[src/rtl/if_id_buffer_pkg.sv]
// Shared types and constants for the IF/ID decoupling buffer.
// The fetch payload struct is used both for FIFO entries and for the ID register.
package if_id_buffer_pkg;

   localparam logic [31:0] NOP_INSTR_DEFAULT = 32'h0000_0000;

   typedef struct packed {
      logic [31:0] pc;
      logic [31:0] instr;
      logic        exc_adel;
   } if_id_t;

   // A bubble keeps the last PC but carries no instruction and no exception.
   function automatic if_id_t make_bubble(input if_id_t cur, input logic [31:0] nop);
      if_id_t b;
      b.pc       = cur.pc;
      b.instr    = nop;
      b.exc_adel = 1'b0;
      return b;
   endfunction

endpackage

[src/rtl/if_id_buffer_if.sv]
// Fetch-response / ID-stage bundle between the pipeline and the IF/ID buffer.
// master = pipeline side (fetch unit and hazard unit), slave = the buffer.
interface if_id_buffer_if #(
   parameter int unsigned DEPTH = 2
);
   localparam int unsigned CNT_W = $clog2(DEPTH + 1);

   logic             IF_Valid;
   logic [31:0]      IF_PC;
   logic [31:0]      IF_Instr;
   logic             IF_ExcAdEL;
   logic             IF_Ready;
   logic             ID_Wr;
   logic             ID_Flush;
   logic             ID_Valid;
   logic [31:0]      ID_PC;
   logic [31:0]      ID_Instr;
   logic             ID_ExcAdEL;
   logic [CNT_W-1:0] FIFO_Count;

   modport master (
      output IF_Valid, IF_PC, IF_Instr, IF_ExcAdEL, ID_Wr, ID_Flush,
      input  IF_Ready, ID_Valid, ID_PC, ID_Instr, ID_ExcAdEL, FIFO_Count
   );

   modport slave (
      input  IF_Valid, IF_PC, IF_Instr, IF_ExcAdEL, ID_Wr, ID_Flush,
      output IF_Ready, ID_Valid, ID_PC, ID_Instr, ID_ExcAdEL, FIFO_Count
   );

endinterface

[src/rtl/if_id_buffer_fetch_fifo.sv]
// Small FIFO parking fetch returns while the ID register is stalled.
// Occupancy is tracked in its own counter so full and empty never alias.
module fetch_fifo
   import if_id_buffer_pkg::*;
#(
   parameter  int unsigned DEPTH = 2,
   parameter  type         T     = if_id_t,
   localparam int unsigned PTR_W = $clog2(DEPTH),
   localparam int unsigned CNT_W = $clog2(DEPTH + 1)
) (
   input  logic             clk,
   input  logic             rst,
   input  logic             flush,
   input  logic             push,
   input  T                 din,
   input  logic             pop,
   output T                 head,
   output logic [CNT_W-1:0] count,
   output logic             full,
   output logic             empty
);

   T                 mem_r [DEPTH];
   logic [PTR_W-1:0] wr_ptr_r;
   logic [PTR_W-1:0] rd_ptr_r;
   logic [CNT_W-1:0] count_r;
   logic             full_s;
   logic             empty_s;
   logic             do_push_s;
   logic             do_pop_s;

   assign full_s    = (count_r == CNT_W'(DEPTH));
   assign empty_s   = (count_r == CNT_W'(0));
   assign do_push_s = push && !full_s;
   assign do_pop_s  = pop && !empty_s;

   // Storage, pointers and occupancy; flush empties without touching storage.
   always_ff @(posedge clk or posedge rst) begin
      if (rst) begin
         wr_ptr_r <= '0;
         rd_ptr_r <= '0;
         count_r  <= '0;
         for (int i = 0; i < int'(DEPTH); i++) begin
            mem_r[i] <= '0;
         end
      end else if (flush) begin
         wr_ptr_r <= '0;
         rd_ptr_r <= '0;
         count_r  <= '0;
      end else begin
         if (do_push_s) begin
            mem_r[wr_ptr_r] <= din;
            wr_ptr_r        <= wr_ptr_r + PTR_W'(1);
         end
         if (do_pop_s) begin
            rd_ptr_r <= rd_ptr_r + PTR_W'(1);
         end
         case ({do_push_s, do_pop_s})
            2'b10:   count_r <= count_r + CNT_W'(1);
            2'b01:   count_r <= count_r - CNT_W'(1);
            default: count_r <= count_r;
         endcase
      end
   end

   assign head  = mem_r[rd_ptr_r];
   assign count = count_r;
   assign full  = full_s;
   assign empty = empty_s;

endmodule

[src/rtl/if_id_buffer.sv]
// IF/ID decoupling buffer: ID register plus a fetch FIFO behind it.
// Flush beats advance beats hold; the FIFO head is always older than same-cycle fetch input.
module if_id_buffer
   import if_id_buffer_pkg::*;
#(
   parameter int unsigned DEPTH     = 2,
   parameter logic [31:0] NOP_INSTR = NOP_INSTR_DEFAULT
) (
   input logic          clk,
   input logic          rst,
   if_id_buffer_if.slave bus
);

   localparam int unsigned CNT_W = $clog2(DEPTH + 1);

   if_id_t           in_s;
   if_id_t           head_s;
   if_id_t           id_r;
   if_id_t           id_next_s;
   logic             id_valid_r;
   logic             id_valid_next_s;
   logic             push_s;
   logic             bypass_s;
   logic             fifo_push_s;
   logic             fifo_pop_s;
   logic             fifo_full_s;
   logic             fifo_empty_s;
   logic [CNT_W-1:0] fifo_count_s;

   assign in_s = '{pc: bus.IF_PC, instr: bus.IF_Instr, exc_adel: bus.IF_ExcAdEL};

   // A full FIFO refuses input even when the same cycle pops.
   assign bus.IF_Ready = !fifo_full_s;
   assign push_s       = bus.IF_Valid && !fifo_full_s && !bus.ID_Flush;
   assign bypass_s     = push_s && bus.ID_Wr && fifo_empty_s;
   assign fifo_push_s  = push_s && !bypass_s;
   assign fifo_pop_s   = !bus.ID_Flush && bus.ID_Wr && !fifo_empty_s;

   fetch_fifo #(
      .DEPTH (DEPTH),
      .T     (if_id_t)
   ) u_fifo (
      .clk   (clk),
      .rst   (rst),
      .flush (bus.ID_Flush),
      .push  (fifo_push_s),
      .din   (in_s),
      .pop   (fifo_pop_s),
      .head  (head_s),
      .count (fifo_count_s),
      .full  (fifo_full_s),
      .empty (fifo_empty_s)
   );

   // Next ID register contents: flush, then oldest available instruction, else hold.
   always_comb begin
      id_next_s       = id_r;
      id_valid_next_s = id_valid_r;
      if (bus.ID_Flush) begin
         id_valid_next_s = 1'b0;
         id_next_s       = make_bubble(id_r, NOP_INSTR);
      end else if (bus.ID_Wr) begin
         if (!fifo_empty_s) begin
            id_valid_next_s = 1'b1;
            id_next_s       = head_s;
         end else if (push_s) begin
            id_valid_next_s = 1'b1;
            id_next_s       = in_s;
         end else begin
            id_valid_next_s = 1'b0;
            id_next_s       = make_bubble(id_r, NOP_INSTR);
         end
      end else begin
         id_valid_next_s = id_valid_r;
         id_next_s       = id_r;
      end
   end

   // ID stage register.
   always_ff @(posedge clk or posedge rst) begin
      if (rst) begin
         id_valid_r <= 1'b0;
         id_r       <= '{pc: 32'h0000_0000, instr: NOP_INSTR, exc_adel: 1'b0};
      end else begin
         id_valid_r <= id_valid_next_s;
         id_r       <= id_next_s;
      end
   end

   assign bus.ID_Valid   = id_valid_r;
   assign bus.ID_PC      = id_r.pc;
   assign bus.ID_Instr   = id_r.instr;
   assign bus.ID_ExcAdEL = id_r.exc_adel;
   assign bus.FIFO_Count = fifo_count_s;

endmodule

[src/flat_wrapper.sv]
// flat-port wrapper written by rule: the top's interface ports become plain ports
module if_id_buffer_flat import if_id_buffer_pkg::*;
#(
   parameter int unsigned DEPTH     = 2,
   parameter logic [31:0] NOP_INSTR = NOP_INSTR_DEFAULT
)
  (clk, rst, bus_IF_Valid, bus_IF_PC, bus_IF_Instr, bus_IF_ExcAdEL, bus_ID_Wr, bus_ID_Flush, bus_IF_Ready, bus_ID_Valid, bus_ID_PC, bus_ID_Instr, bus_ID_ExcAdEL, bus_FIFO_Count);
  if_id_buffer_if #(.DEPTH(DEPTH)) bus_i ();
  input logic clk;
  input logic rst;
  input wire logic [$bits(bus_i.IF_Valid)-1:0] bus_IF_Valid;
  input wire logic [$bits(bus_i.IF_PC)-1:0] bus_IF_PC;
  input wire logic [$bits(bus_i.IF_Instr)-1:0] bus_IF_Instr;
  input wire logic [$bits(bus_i.IF_ExcAdEL)-1:0] bus_IF_ExcAdEL;
  input wire logic [$bits(bus_i.ID_Wr)-1:0] bus_ID_Wr;
  input wire logic [$bits(bus_i.ID_Flush)-1:0] bus_ID_Flush;
  output wire logic [$bits(bus_i.IF_Ready)-1:0] bus_IF_Ready;
  output wire logic [$bits(bus_i.ID_Valid)-1:0] bus_ID_Valid;
  output wire logic [$bits(bus_i.ID_PC)-1:0] bus_ID_PC;
  output wire logic [$bits(bus_i.ID_Instr)-1:0] bus_ID_Instr;
  output wire logic [$bits(bus_i.ID_ExcAdEL)-1:0] bus_ID_ExcAdEL;
  output wire logic [$bits(bus_i.FIFO_Count)-1:0] bus_FIFO_Count;
  assign bus_i.IF_Valid = bus_IF_Valid;
  assign bus_i.IF_PC = bus_IF_PC;
  assign bus_i.IF_Instr = bus_IF_Instr;
  assign bus_i.IF_ExcAdEL = bus_IF_ExcAdEL;
  assign bus_i.ID_Wr = bus_ID_Wr;
  assign bus_i.ID_Flush = bus_ID_Flush;
  assign bus_IF_Ready = bus_i.IF_Ready;
  assign bus_ID_Valid = bus_i.ID_Valid;
  assign bus_ID_PC = bus_i.ID_PC;
  assign bus_ID_Instr = bus_i.ID_Instr;
  assign bus_ID_ExcAdEL = bus_i.ID_ExcAdEL;
  assign bus_FIFO_Count = bus_i.FIFO_Count;
  if_id_buffer #(.DEPTH(DEPTH), .NOP_INSTR(NOP_INSTR)) u_core (.clk(clk), .rst(rst), .bus(bus_i));
endmodule
[config.mk]
export PLATFORM = asap7
export DESIGN_NAME = if_id_buffer_flat
export DESIGN_NICKNAME = d
export VERILOG_FILES = /design/src/rtl/if_id_buffer_pkg.sv /design/src/rtl/if_id_buffer_if.sv /design/src/rtl/if_id_buffer_fetch_fifo.sv /design/src/rtl/if_id_buffer.sv /design/src/flat_wrapper.sv
export SDC_FILE = /design/constraint.sdc
export NUM_CORES = 1
export LEC_CHECK = 0
export ABC_AREA = 1
export BUFFER_PORTS_ARGS = -buffer_cell BUFx2_ASAP7_75t_R
export CAP_MARGIN = 20
export CORE_ASPECT_RATIO = 1.25
export CORE_MARGIN = 1.5
export CORE_UTILIZATION = 45
export CORNER = WC
export CTS_BUF_LIST = BUFx16f_ASAP7_75t_R
export CTS_CLUSTER_SIZE = 40
export DETAILED_ROUTE_END_ITERATION = 7
export PLACE_DENSITY_LB_ADDON = 0.2
export SLEW_MARGIN = 30
export SYNTH_ARGS = -nofsm -noshare
export SYNTH_HDL_FRONTEND = slang
export SYNTH_HIERARCHICAL = 1
export SYNTH_MINIMUM_KEEP_SIZE = 0
export SYNTH_SLANG_ARGS = --single-unit
[constraint.sdc]
# times in ps, capacitances in fF
create_clock -name clk -period 720 [get_ports clk]
set_input_delay 72 -clock clk [delete_from_list [all_inputs] [get_ports clk]]
set_output_delay 72 -clock clk [all_outputs]
set_load 10 [all_outputs]
==> impl_metrics.toml, run 1 <==
[timing]
fin_setup_tns_ps = 0
fmax_mhz = 1597
fin_crit_sh_pct = 86.95
rsz0062_at_grt = "no"
worstMarginPinSlew_ps = 202.4
finalHoldViolations = 0
fin_skew_ps = 8.132
setup_violations = 0
slew_violations = 0
slew_headroom_pct = 36.74
min_period_ps = 626.1

[detailed_routing]
drtAntennaViolNets = 0
wire_per_inst_um = 2.034
m3_length_um = 1668
viasPerCell = 6.538
routed-via-count = 10663
dr.pass1.iters = 4
wl_m4_um = 233
drt_iter0_drc = 248
wl_um = 3317
drc = 0
wl_m2_um = 1312
top_layer = "M5"

[logic_synthesis]
syn_avg_cell_area_sq_um = 0.1436
synth_area_sq_um = 165.3
ys_ff_latch = 200
syn-instance-count = 1151
yosysUniqueCellTypes = 24
yosys_warnings = 34
ys_seq_area_share_pct = 45.86

[placed_design]
place_congestion = 0.5421
dp_cells = 1580
dp_hpwl_um = 2178
io_buffers = 138

[critical_path]
crit_path_end_kind = "register"
critPathArrivalTime_ps = 679
r2r_cells = 11
cp-start-kind = "register"
crit_fanout = 38
worstPathRequired_ps = 772
path_class = "register to register"

[global_routing]
grt_pass1_vias = 10113
grt.overflow.total = 0
grt_max_degree = 88
grt_pass1_wl_um = 5258
grt_use_total_pct = 8.301

[finish]
fin_cells = 1631
fin_nets = 1532
final_cell_mix = "DFFASRHQNx1, TIEHIx1, NOR2x1, BUFx2, INVx1"
syn2layout_area_growth_pct = 18.24
drive_gt1_share_pct = 23.80
utilization_pct = 54.22
num_antenna_cells = 0
fillers = 1958

[worst_hold_path]
min_path_cells = 2
hp-class = "primary input to register"

[power]
power_mw = 1.062
power.density_mw_per_mm2 = 5432
leakage_nw = 1850
peakVddDrop_mv = 2.412

[clock_tree]
cts_tree = "done"
cts.sinks = 200
clkTransAtPathRegs_ps = 23
cts_buffers = 17
cts_resized = 0
root_buffer = "BUFx16f"
cts_hold_buffers = 0
cts_setup_buffers = 0
clockBufferDepth = 2
clk_latency_ps = 87
cts_max_level = 4

[die]
dieArea_sq_um = 492.1
die_w_um = 20.14
start_util_pct = 45.86
coreArea_sq_um = 360.5
die_h_um = 24.43
num_rows = 78
num_io_pins = 139

[run]
drv_cap = 0

[run_status]
status = "complete, no violations"
Yosys cell counts:
cell | number | share of area, %
DFFASRHQNx1 | 200 | 46
NOR2x1 | 198 | 10
INVx1 | 142 | 3.8
AO21x1 | 137 | 7.2
AOI21x1 | 135 | 9.5
AND2x2 | 69 | 3.7
NAND3x1 | 67 | 6.5
AO21x2 | 60 | 3.7
BUFx2 | 52 | 2.3
NOR3x1 | 32 | 3.1
BUFx3 | 14 | 0.74
BUFx6f | 13 | 1.1
BUFx4f | 7 | 0.49
NAND2x1 | 6 | 0.32
OAI21x1 | 5 | 0.35
NOR2x2 | 4 | 0.35
AND4x1 | 2 | 0.12
TIEHIx1 | 2 | 0.053
AND3x1 | 1 | 0.053
INVx2 | 1 | 0.035
INVx3 | 1 | 0.044
OA21x2 | 1 | 0.062
OR2x2 | 1 | 0.053
OR3x1 | 1 | 0.053
flip-flops by register name (all words and copies together) (netlist names):
register and count:
u_core/u_fifo/rd_ptr_r 1, u_core/u_fifo/mem_r 130, u_core/u_fifo/count 2, u_core/bus.ID_ExcAdEL 1, u_core/bus.ID_PC 32, u_core/bus.ID_Valid 1
u_core/u_fifo/wr_ptr_r 1, u_core/bus.ID_Instr 32
layout make-up:
type / instances / area (sq um) / area share, %
Tap cell: 156 / 4.549 / 2.327
Multi-Input combinational cell: 719 / 75.35 / 38.55
Tie cell: 200 / 8.748 / 4.475
Clock buffer: 17 / 5.453 / 2.790
Sequential cell: 200 / 75.82 / 38.79
Timing Repair Buffer: 180 / 17.23 / 8.816
Inverter: 144 / 6.444 / 3.297
Clock inverter: 15 / 1.881 / 0.9622
stage by stage:
stage	hold WS (ps)	worst slack, ps	area, sq um
2_1_floorplan	82.59	10.30	174.0
3_3_place_gp	97.10	128.0	183.1
3_5_place_dp	97.90	112.3	183.4
4_1_cts	17.08	109.9	190.8
5_1_grt	18.03	76.47	195.5
6_report	19.81	93.93	195.5
cell families after synthesis:
kind of cell | count (synthesis) | share of synthesized area [%]
compound gates | 338 | 20.89
simple gates | 381 | 24.68
flops | 200 | 45.86
other cells | 2 | 0.05291
buf+inv | 230 | 8.510
routing by layer:
metal | GRT usage [%] | vias up
M5 | 2.435 | 0
M7 | 0 | -
M4 | 2.489 | 76
M3 | 17.67 | 435
M1 | - | 4097
M2 | 17.92 | 6055
M6 | 0 | 0
worst max-delay path, cell delays in order (launching register included):
cell and delay, ps:
DFFASRHQNx1 120, INVx3 44, NOR2x1 32, NOR2x1 29
AND2x2 39, OA21x2 40, OAI21x1 46, NOR2x2 28
BUFx6f 48, BUFx16f 50, BUFx16f 42, AO21x2 48
power breakdown:
group	internal [mW]	switching, mW
Clock	0.136	0.112
Sequential	0.357	0.0567
Combinational	0.166	0.232
Total	0.660	0.400
path summary, 6_finish.rpt:
kind	start	endpoint	slack, ps
min in group asynchronous	rst	u_core/u_fifo/mem_r[105]$_DFFE_PP0P_	24
worst max-delay path	u_core/u_fifo/count[0]$_DFFE_PP0P_	u_core/u_fifo/mem_r[104]$_DFFE_PP0P_	94
worst max register to register	u_core/u_fifo/count[0]$_DFFE_PP0P_	u_core/u_fifo/mem_r[104]$_DFFE_PP0P_	94
max in group asynchronous	rst	u_core/bus.ID_Instr[19]$_DFFE_PP0P_	504
worst min-delay path	bus_IF_Instr[24]	u_core/u_fifo/mem_r[25]$_DFFE_PP0P_	20
worst min register to register	u_core/bus.ID_PC[31]$_DFFE_PP0P_	u_core/bus.ID_PC[31]$_DFFE_PP0P_	97
Note: power is estimated with default switching activity, not from simulation.
==> inputs of run 2 (changes only) <==
- CELL_PAD_IN_SITES_DETAIL_PLACEMENT: not set -> 1
- CELL_PAD_IN_SITES_GLOBAL_PLACEMENT: not set -> 2
- CORE_UTILIZATION: 45 -> 37
==> impl_metrics.toml, run 2 (synthesized netlist as in run 1, its figures left out) <==
[run_status]
status = "complete, no violations"

[detailed_routing]
drc = 0
viasPerCell = 6.539
top_layer = "M5"
wire_per_inst_um = 2.236
routed-via-count = 10679
wl_um = 3651
wl_m4_um = 216
drtAntennaViolNets = 0
drt_iter0_drc = 140
m3_length_um = 1823
wl_m2_um = 1496
dr.pass1.iters = 4

[finish]
syn2layout_area_growth_pct = 15.97
largest_reg_flops = 130
fillers = 2830
register_area_sq_um = 75.82
num_antenna_cells = 0
fin_cells = 1633
final_cell_area_sq_um = 191.7
largest_register = "u_core/u_fifo/mem_r"
final_cell_mix = "DFFASRHQNx1, TIEHIx1, NOR2x1, BUFx2, INVx1"
fin_nets = 1516
utilization_pct = 43.31
multiInputGateArea_sq_um = 75.35
drive_gt1_share_pct = 23.03

[die]
start_util_pct = 37.34
num_io_pins = 139
dieArea_sq_um = 583.4
num_rows = 87
die_w_um = 21.91
die_h_um = 26.63
coreArea_sq_um = 442.7

[clock_tree]
clk_latency_ps = 85
root_buffer = "BUFx16f"
clockBufferDepth = 2
clkTransAtPathRegs_ps = 20
cts_max_level = 4
cts_hold_buffers = 0
cts.sinks = 200
cts_tree = "done"
cts_setup_buffers = 0
cts_resized = 0
cts_buffers = 17

[critical_path]
r2r_end = "u_core/u_fifo/mem_r[37]$_DFFE_PP0P_"
crit_start = "u_core/u_fifo/count[0]$_DFFE_PP0P_"
worstPathRequired_ps = 769
crit_fanout = 60
rrSetupSlack_ps = 89
r2r_cells = 9
crit_buf_inv = 2
critPathArrivalTime_ps = 681
crit_cells = 9
crit_path_end_kind = "register"
r2r_start = "u_core/u_fifo/count[0]$_DFFE_PP0P_"
critPathSlowestCell = "DFFASRHQNx1"
crit_end = "u_core/u_fifo/mem_r[37]$_DFFE_PP0P_"
cp-start-kind = "register"
cpMostUsedCell = "NOR2x1"
path_class = "register to register"
critical_path.max_stage_delay_ps = 119
crit_family = "compound AO/OA/AOI/OAI gates"
path_cells = "INVx3 -> NOR2x1 -> NOR2x1 -> AND2x2 -> OA21x2 -> OAI21x1 -> NOR2x2 -> BUFx5 -> AO21x2"

[worst_hold_path]
holdCritStartpoint = "bus_IF_Instr[19]"
hp-class = "primary input to register"

[placed_design]
dp_hpwl_um = 2413
place_area_sq_um = 184.6
io_buffers = 138
dp_cells = 1599
place_congestion = 0.5351

[run]
drv_cap = 0

[timing]
rsz0062_at_grt = "no"
slew_headroom_pct = 30.02
worstMarginPinSlew_ps = 223.9
min_period_ps = 631.4
finalHoldViolations = 0
fmax_mhz = 1584
fin_skew_ps = 7.174
fin_crit_sh_pct = 87.70
slew_violations = 0
fin_setup_tns_ps = 0
setup_violations = 0

[power]
power_mw = 1.048
power.density_mw_per_mm2 = 5465
leakage_nw = 1709
peakVddDrop_mv = 2.439

[global_routing]
grt_use_total_pct = 7.713
grt_pass1_vias = 10515
grt.overflow.total = 0
grt_pass1_wl_um = 5716
grt_max_degree = 77
==> run 2: area by class of cell <==
class                   instances  share of cell area [%]
tie cells                     200                   4.563
inverters                     144                   3.361
clock inverters                15                  0.5627
repair buffers                164                   7.179
multi-input cells             719                   39.30
flip-flops and latches        200                   39.54
well taps                     174                   2.646
clock buffers                  17                   2.844
==> run 2: worst min-delay path by stage <==
stage / end / cells after the start
after floorplan: u_core/u_fifo/mem_r[23]$_DFFE_PP0P_ / 1
after global placement: u_core/bus.ID_PC[10]$_DFFE_PP0P_ / 3
after detailed placement: u_core/bus.ID_PC[14]$_DFFE_PP0P_ / 3
after CTS: u_core/u_fifo/mem_r[25]$_DFFE_PP0P_ / 2
after global routing: u_core/u_fifo/mem_r[59]$_DFFE_PP0P_ / 2
final: u_core/u_fifo/mem_r[85]$_DFFE_PP0P_ / 2
==> run 2: power by group <==
part	leakage (nW)	total [mW]	internal (mW)	switching [mW]
sequential	493	0.416	0.358	0.0578
clock	136	0.237	0.132	0.105
combinational	1080	0.395	0.162	0.231
total	1710	1.05	0.652	0.394
==> run 2: metrics by stage <==
step                hold WS, ps  setup WS (ps)
global placement          97.10          122.2
CTS                       16.45          97.42
finish                    23.74          88.56
detailed placement        98.68          110.4
floorplan                 82.59          10.30
global route              19.53          72.85
==> run 2: worst reg2reg max path: stages (launching register included) <==
cell         delay [ps]
DFFASRHQNx1         119
INVx3                44
NOR2x1               32
NOR2x1               28
AND2x2               56
OA21x2               49
OAI21x1              46
NOR2x2               30
BUFx5                92
AO21x2              102
==> run 2: layer usage <==
| layer | vias to the layer above | track usage [%] |
|---|---|---|
| M7 | - | 0 |
| M6 | 0 | 0 |
| M5 | 0 | 2.297 |
| M4 | 86 | 2.317 |
| M3 | 336 | 16.02 |
| M2 | 6192 | 16.99 |
| M1 | 4065 | - |
==> inputs of run 3 (changes only) <==
- RECOVER_POWER: not set -> 25
==> impl_metrics.toml, run 3 (synthesized netlist as in run 1, its figures left out) <==
[finish]
drive_gt1_share_pct = 22.89
final_cell_area_sq_um = 191.6
largest_register = "u_core/u_fifo/mem_r"
largest_reg_flops = 130
syn2layout_area_growth_pct = 15.90
fillers = 2830
fin_cells = 1633
num_antenna_cells = 0
utilization_pct = 43.28
final_cell_mix = "DFFASRHQNx1, TIEHIx1, NOR2x1, BUFx2, INVx1"
fin_nets = 1516

[timing]
slew_violations = 90
worstMarginPinSlew_ps = 764.2
rsz0062_at_grt = "no"
finalHoldViolations = 0
fmax_mhz = 1590
fin_setup_tns_ps = 0
slew_headroom_pct = -138.8
min_period_ps = 628.9
setup_violations = 0
fin_crit_sh_pct = 87.34
fin_skew_ps = 7.208

[critical_path]
path_class = "register to register"
crit_family = "compound AO/OA/AOI/OAI gates"
critical_path.max_stage_delay_ps = 119
crit_buf_inv = 2
crit_fanout = 60
critPathArrivalTime_ps = 678
cpMostUsedCell = "NOR2x1"
critPathSlowestCell = "DFFASRHQNx1"
worstPathRequired_ps = 769
crit_path_end_kind = "register"
cp-start-kind = "register"
path_cells = "INVx3 -> NOR2x1 -> NOR2x1 -> AND2x2 -> OA21x2 -> OAI21x1 -> NOR2x2 -> BUFx5 -> AO21x2"

[clock_tree]
root_buffer = "BUFx16f"
clkTransAtPathRegs_ps = 20
cts_hold_buffers = 0
cts_resized = 0
cts_tree = "done"
clk_latency_ps = 85
cts_setup_buffers = 0
cts.sinks = 200
clockBufferDepth = 2
cts_buffers = 17
cts_max_level = 4

[detailed_routing]
drtAntennaViolNets = 0
viasPerCell = 6.547
routed-via-count = 10692
drc = 0
wire_per_inst_um = 2.235
drt_iter0_drc = 140
dr.pass1.iters = 4
m3_length_um = 1819
wl_um = 3649
wl_m2_um = 1496
wl_m4_um = 217

[placed_design]
dp_cells = 1599
place_congestion = 0.5351
dp_hpwl_um = 2413
place_area_sq_um = 184.6
io_buffers = 138

[die]
dieArea_sq_um = 583.4
die_w_um = 21.91
coreArea_sq_um = 442.7
num_io_pins = 139
start_util_pct = 37.34
num_rows = 87
die_h_um = 26.63

[power]
power.density_mw_per_mm2 = 5469
leakage_nw = 1706
peakVddDrop_mv = 2.439

[run]
drv_cap = 1

[global_routing]
grt.overflow.total = 0
grt_pass1_wl_um = 5716
grt_max_degree = 77
grt_use_total_pct = 7.713
grt_pass1_vias = 10515

[worst_hold_path]
hp-class = "primary input to register"

[run_status]
violations = "capacitance limit, slew limit"
status = "finished with violations"
[run 3: cell count changes in the layout (fill, tap and decap cells not counted)]
cell,previous run,this run
INVx4,6,5
INVx3,7,6
BUFx5,10,9
INVx1,139,141
BUFx2,141,142
[run 3: report_power, final]
part | switching (mW) | internal [mW]
clock | 0.105 | 0.132
combinational | 0.231 | 0.162
sequential | 0.0578 | 0.358
total | 0.393 | 0.653
[run 3: final timing paths]
check	start	to	slack, ps	depth (start not counted)
max	u_core/u_fifo/count[0]$_DFFE_PP0P_	u_core/u_fifo/mem_r[37]$_DFFE_PP0P_	91	9
min	bus_IF_Instr[19]	u_core/u_fifo/mem_r[85]$_DFFE_PP0P_	24	2
max reg2reg	u_core/u_fifo/count[0]$_DFFE_PP0P_	u_core/u_fifo/mem_r[37]$_DFFE_PP0P_	91	9
min reg2reg	u_core/bus.ID_PC[20]$_DFFE_PP0P_	u_core/bus.ID_PC[20]$_DFFE_PP0P_	97	3
max in group asynchronous	rst	u_core/u_fifo/mem_r[80]$_DFFE_PP0P_	169	3
min in group asynchronous	rst	u_core/bus.ID_PC[5]$_DFFE_PP0P_	133	2
[run 3: routing by layer]
layer,GRT usage [%],share of wire [%],up-vias
M7,0,0,-
M6,0,0,0
M5,2.297,3.2,0
M4,2.317,5.9,87
M3,16.02,50,334
M2,16.99,41,6206
M1,-,-,4065
[run 3: worst reg2reg max path, stage delays in order (launching register included)]
cell	delay, ps
DFFASRHQNx1	119
INVx3	44
NOR2x1	32
NOR2x1	28
AND2x2	56
OA21x2	49
OAI21x1	46
NOR2x2	30
BUFx5	92
AO21x2	98
[run 3: area by class of cell]
| cell class | count | area, sq um | share of cell area, % |
|---|---|---|---|
| multi-input combinational | 719 | 75.35 | 39.32 |
| timing repair buffer | 164 | 13.72 | 7.160 |
| clock buffer | 17 | 5.453 | 2.846 |
| clock inverter | 15 | 1.079 | 0.5631 |
| tie | 200 | 8.748 | 4.566 |
| sequential | 200 | 75.82 | 39.57 |
| tap | 174 | 5.074 | 2.648 |
| inverter | 144 | 6.371 | 3.325 |
[run 3: per-stage QoR]
stage	power, mW	hold WS (ps)	worst slack [ps]
floorplan	0.7568	82.59	10.30
global placement	0.8111	97.10	122.2
detailed placement	0.8164	98.68	110.4
CTS	1.057	16.45	97.42
global route	1.088	19.53	72.85
finish	1.048	23.75	91.12
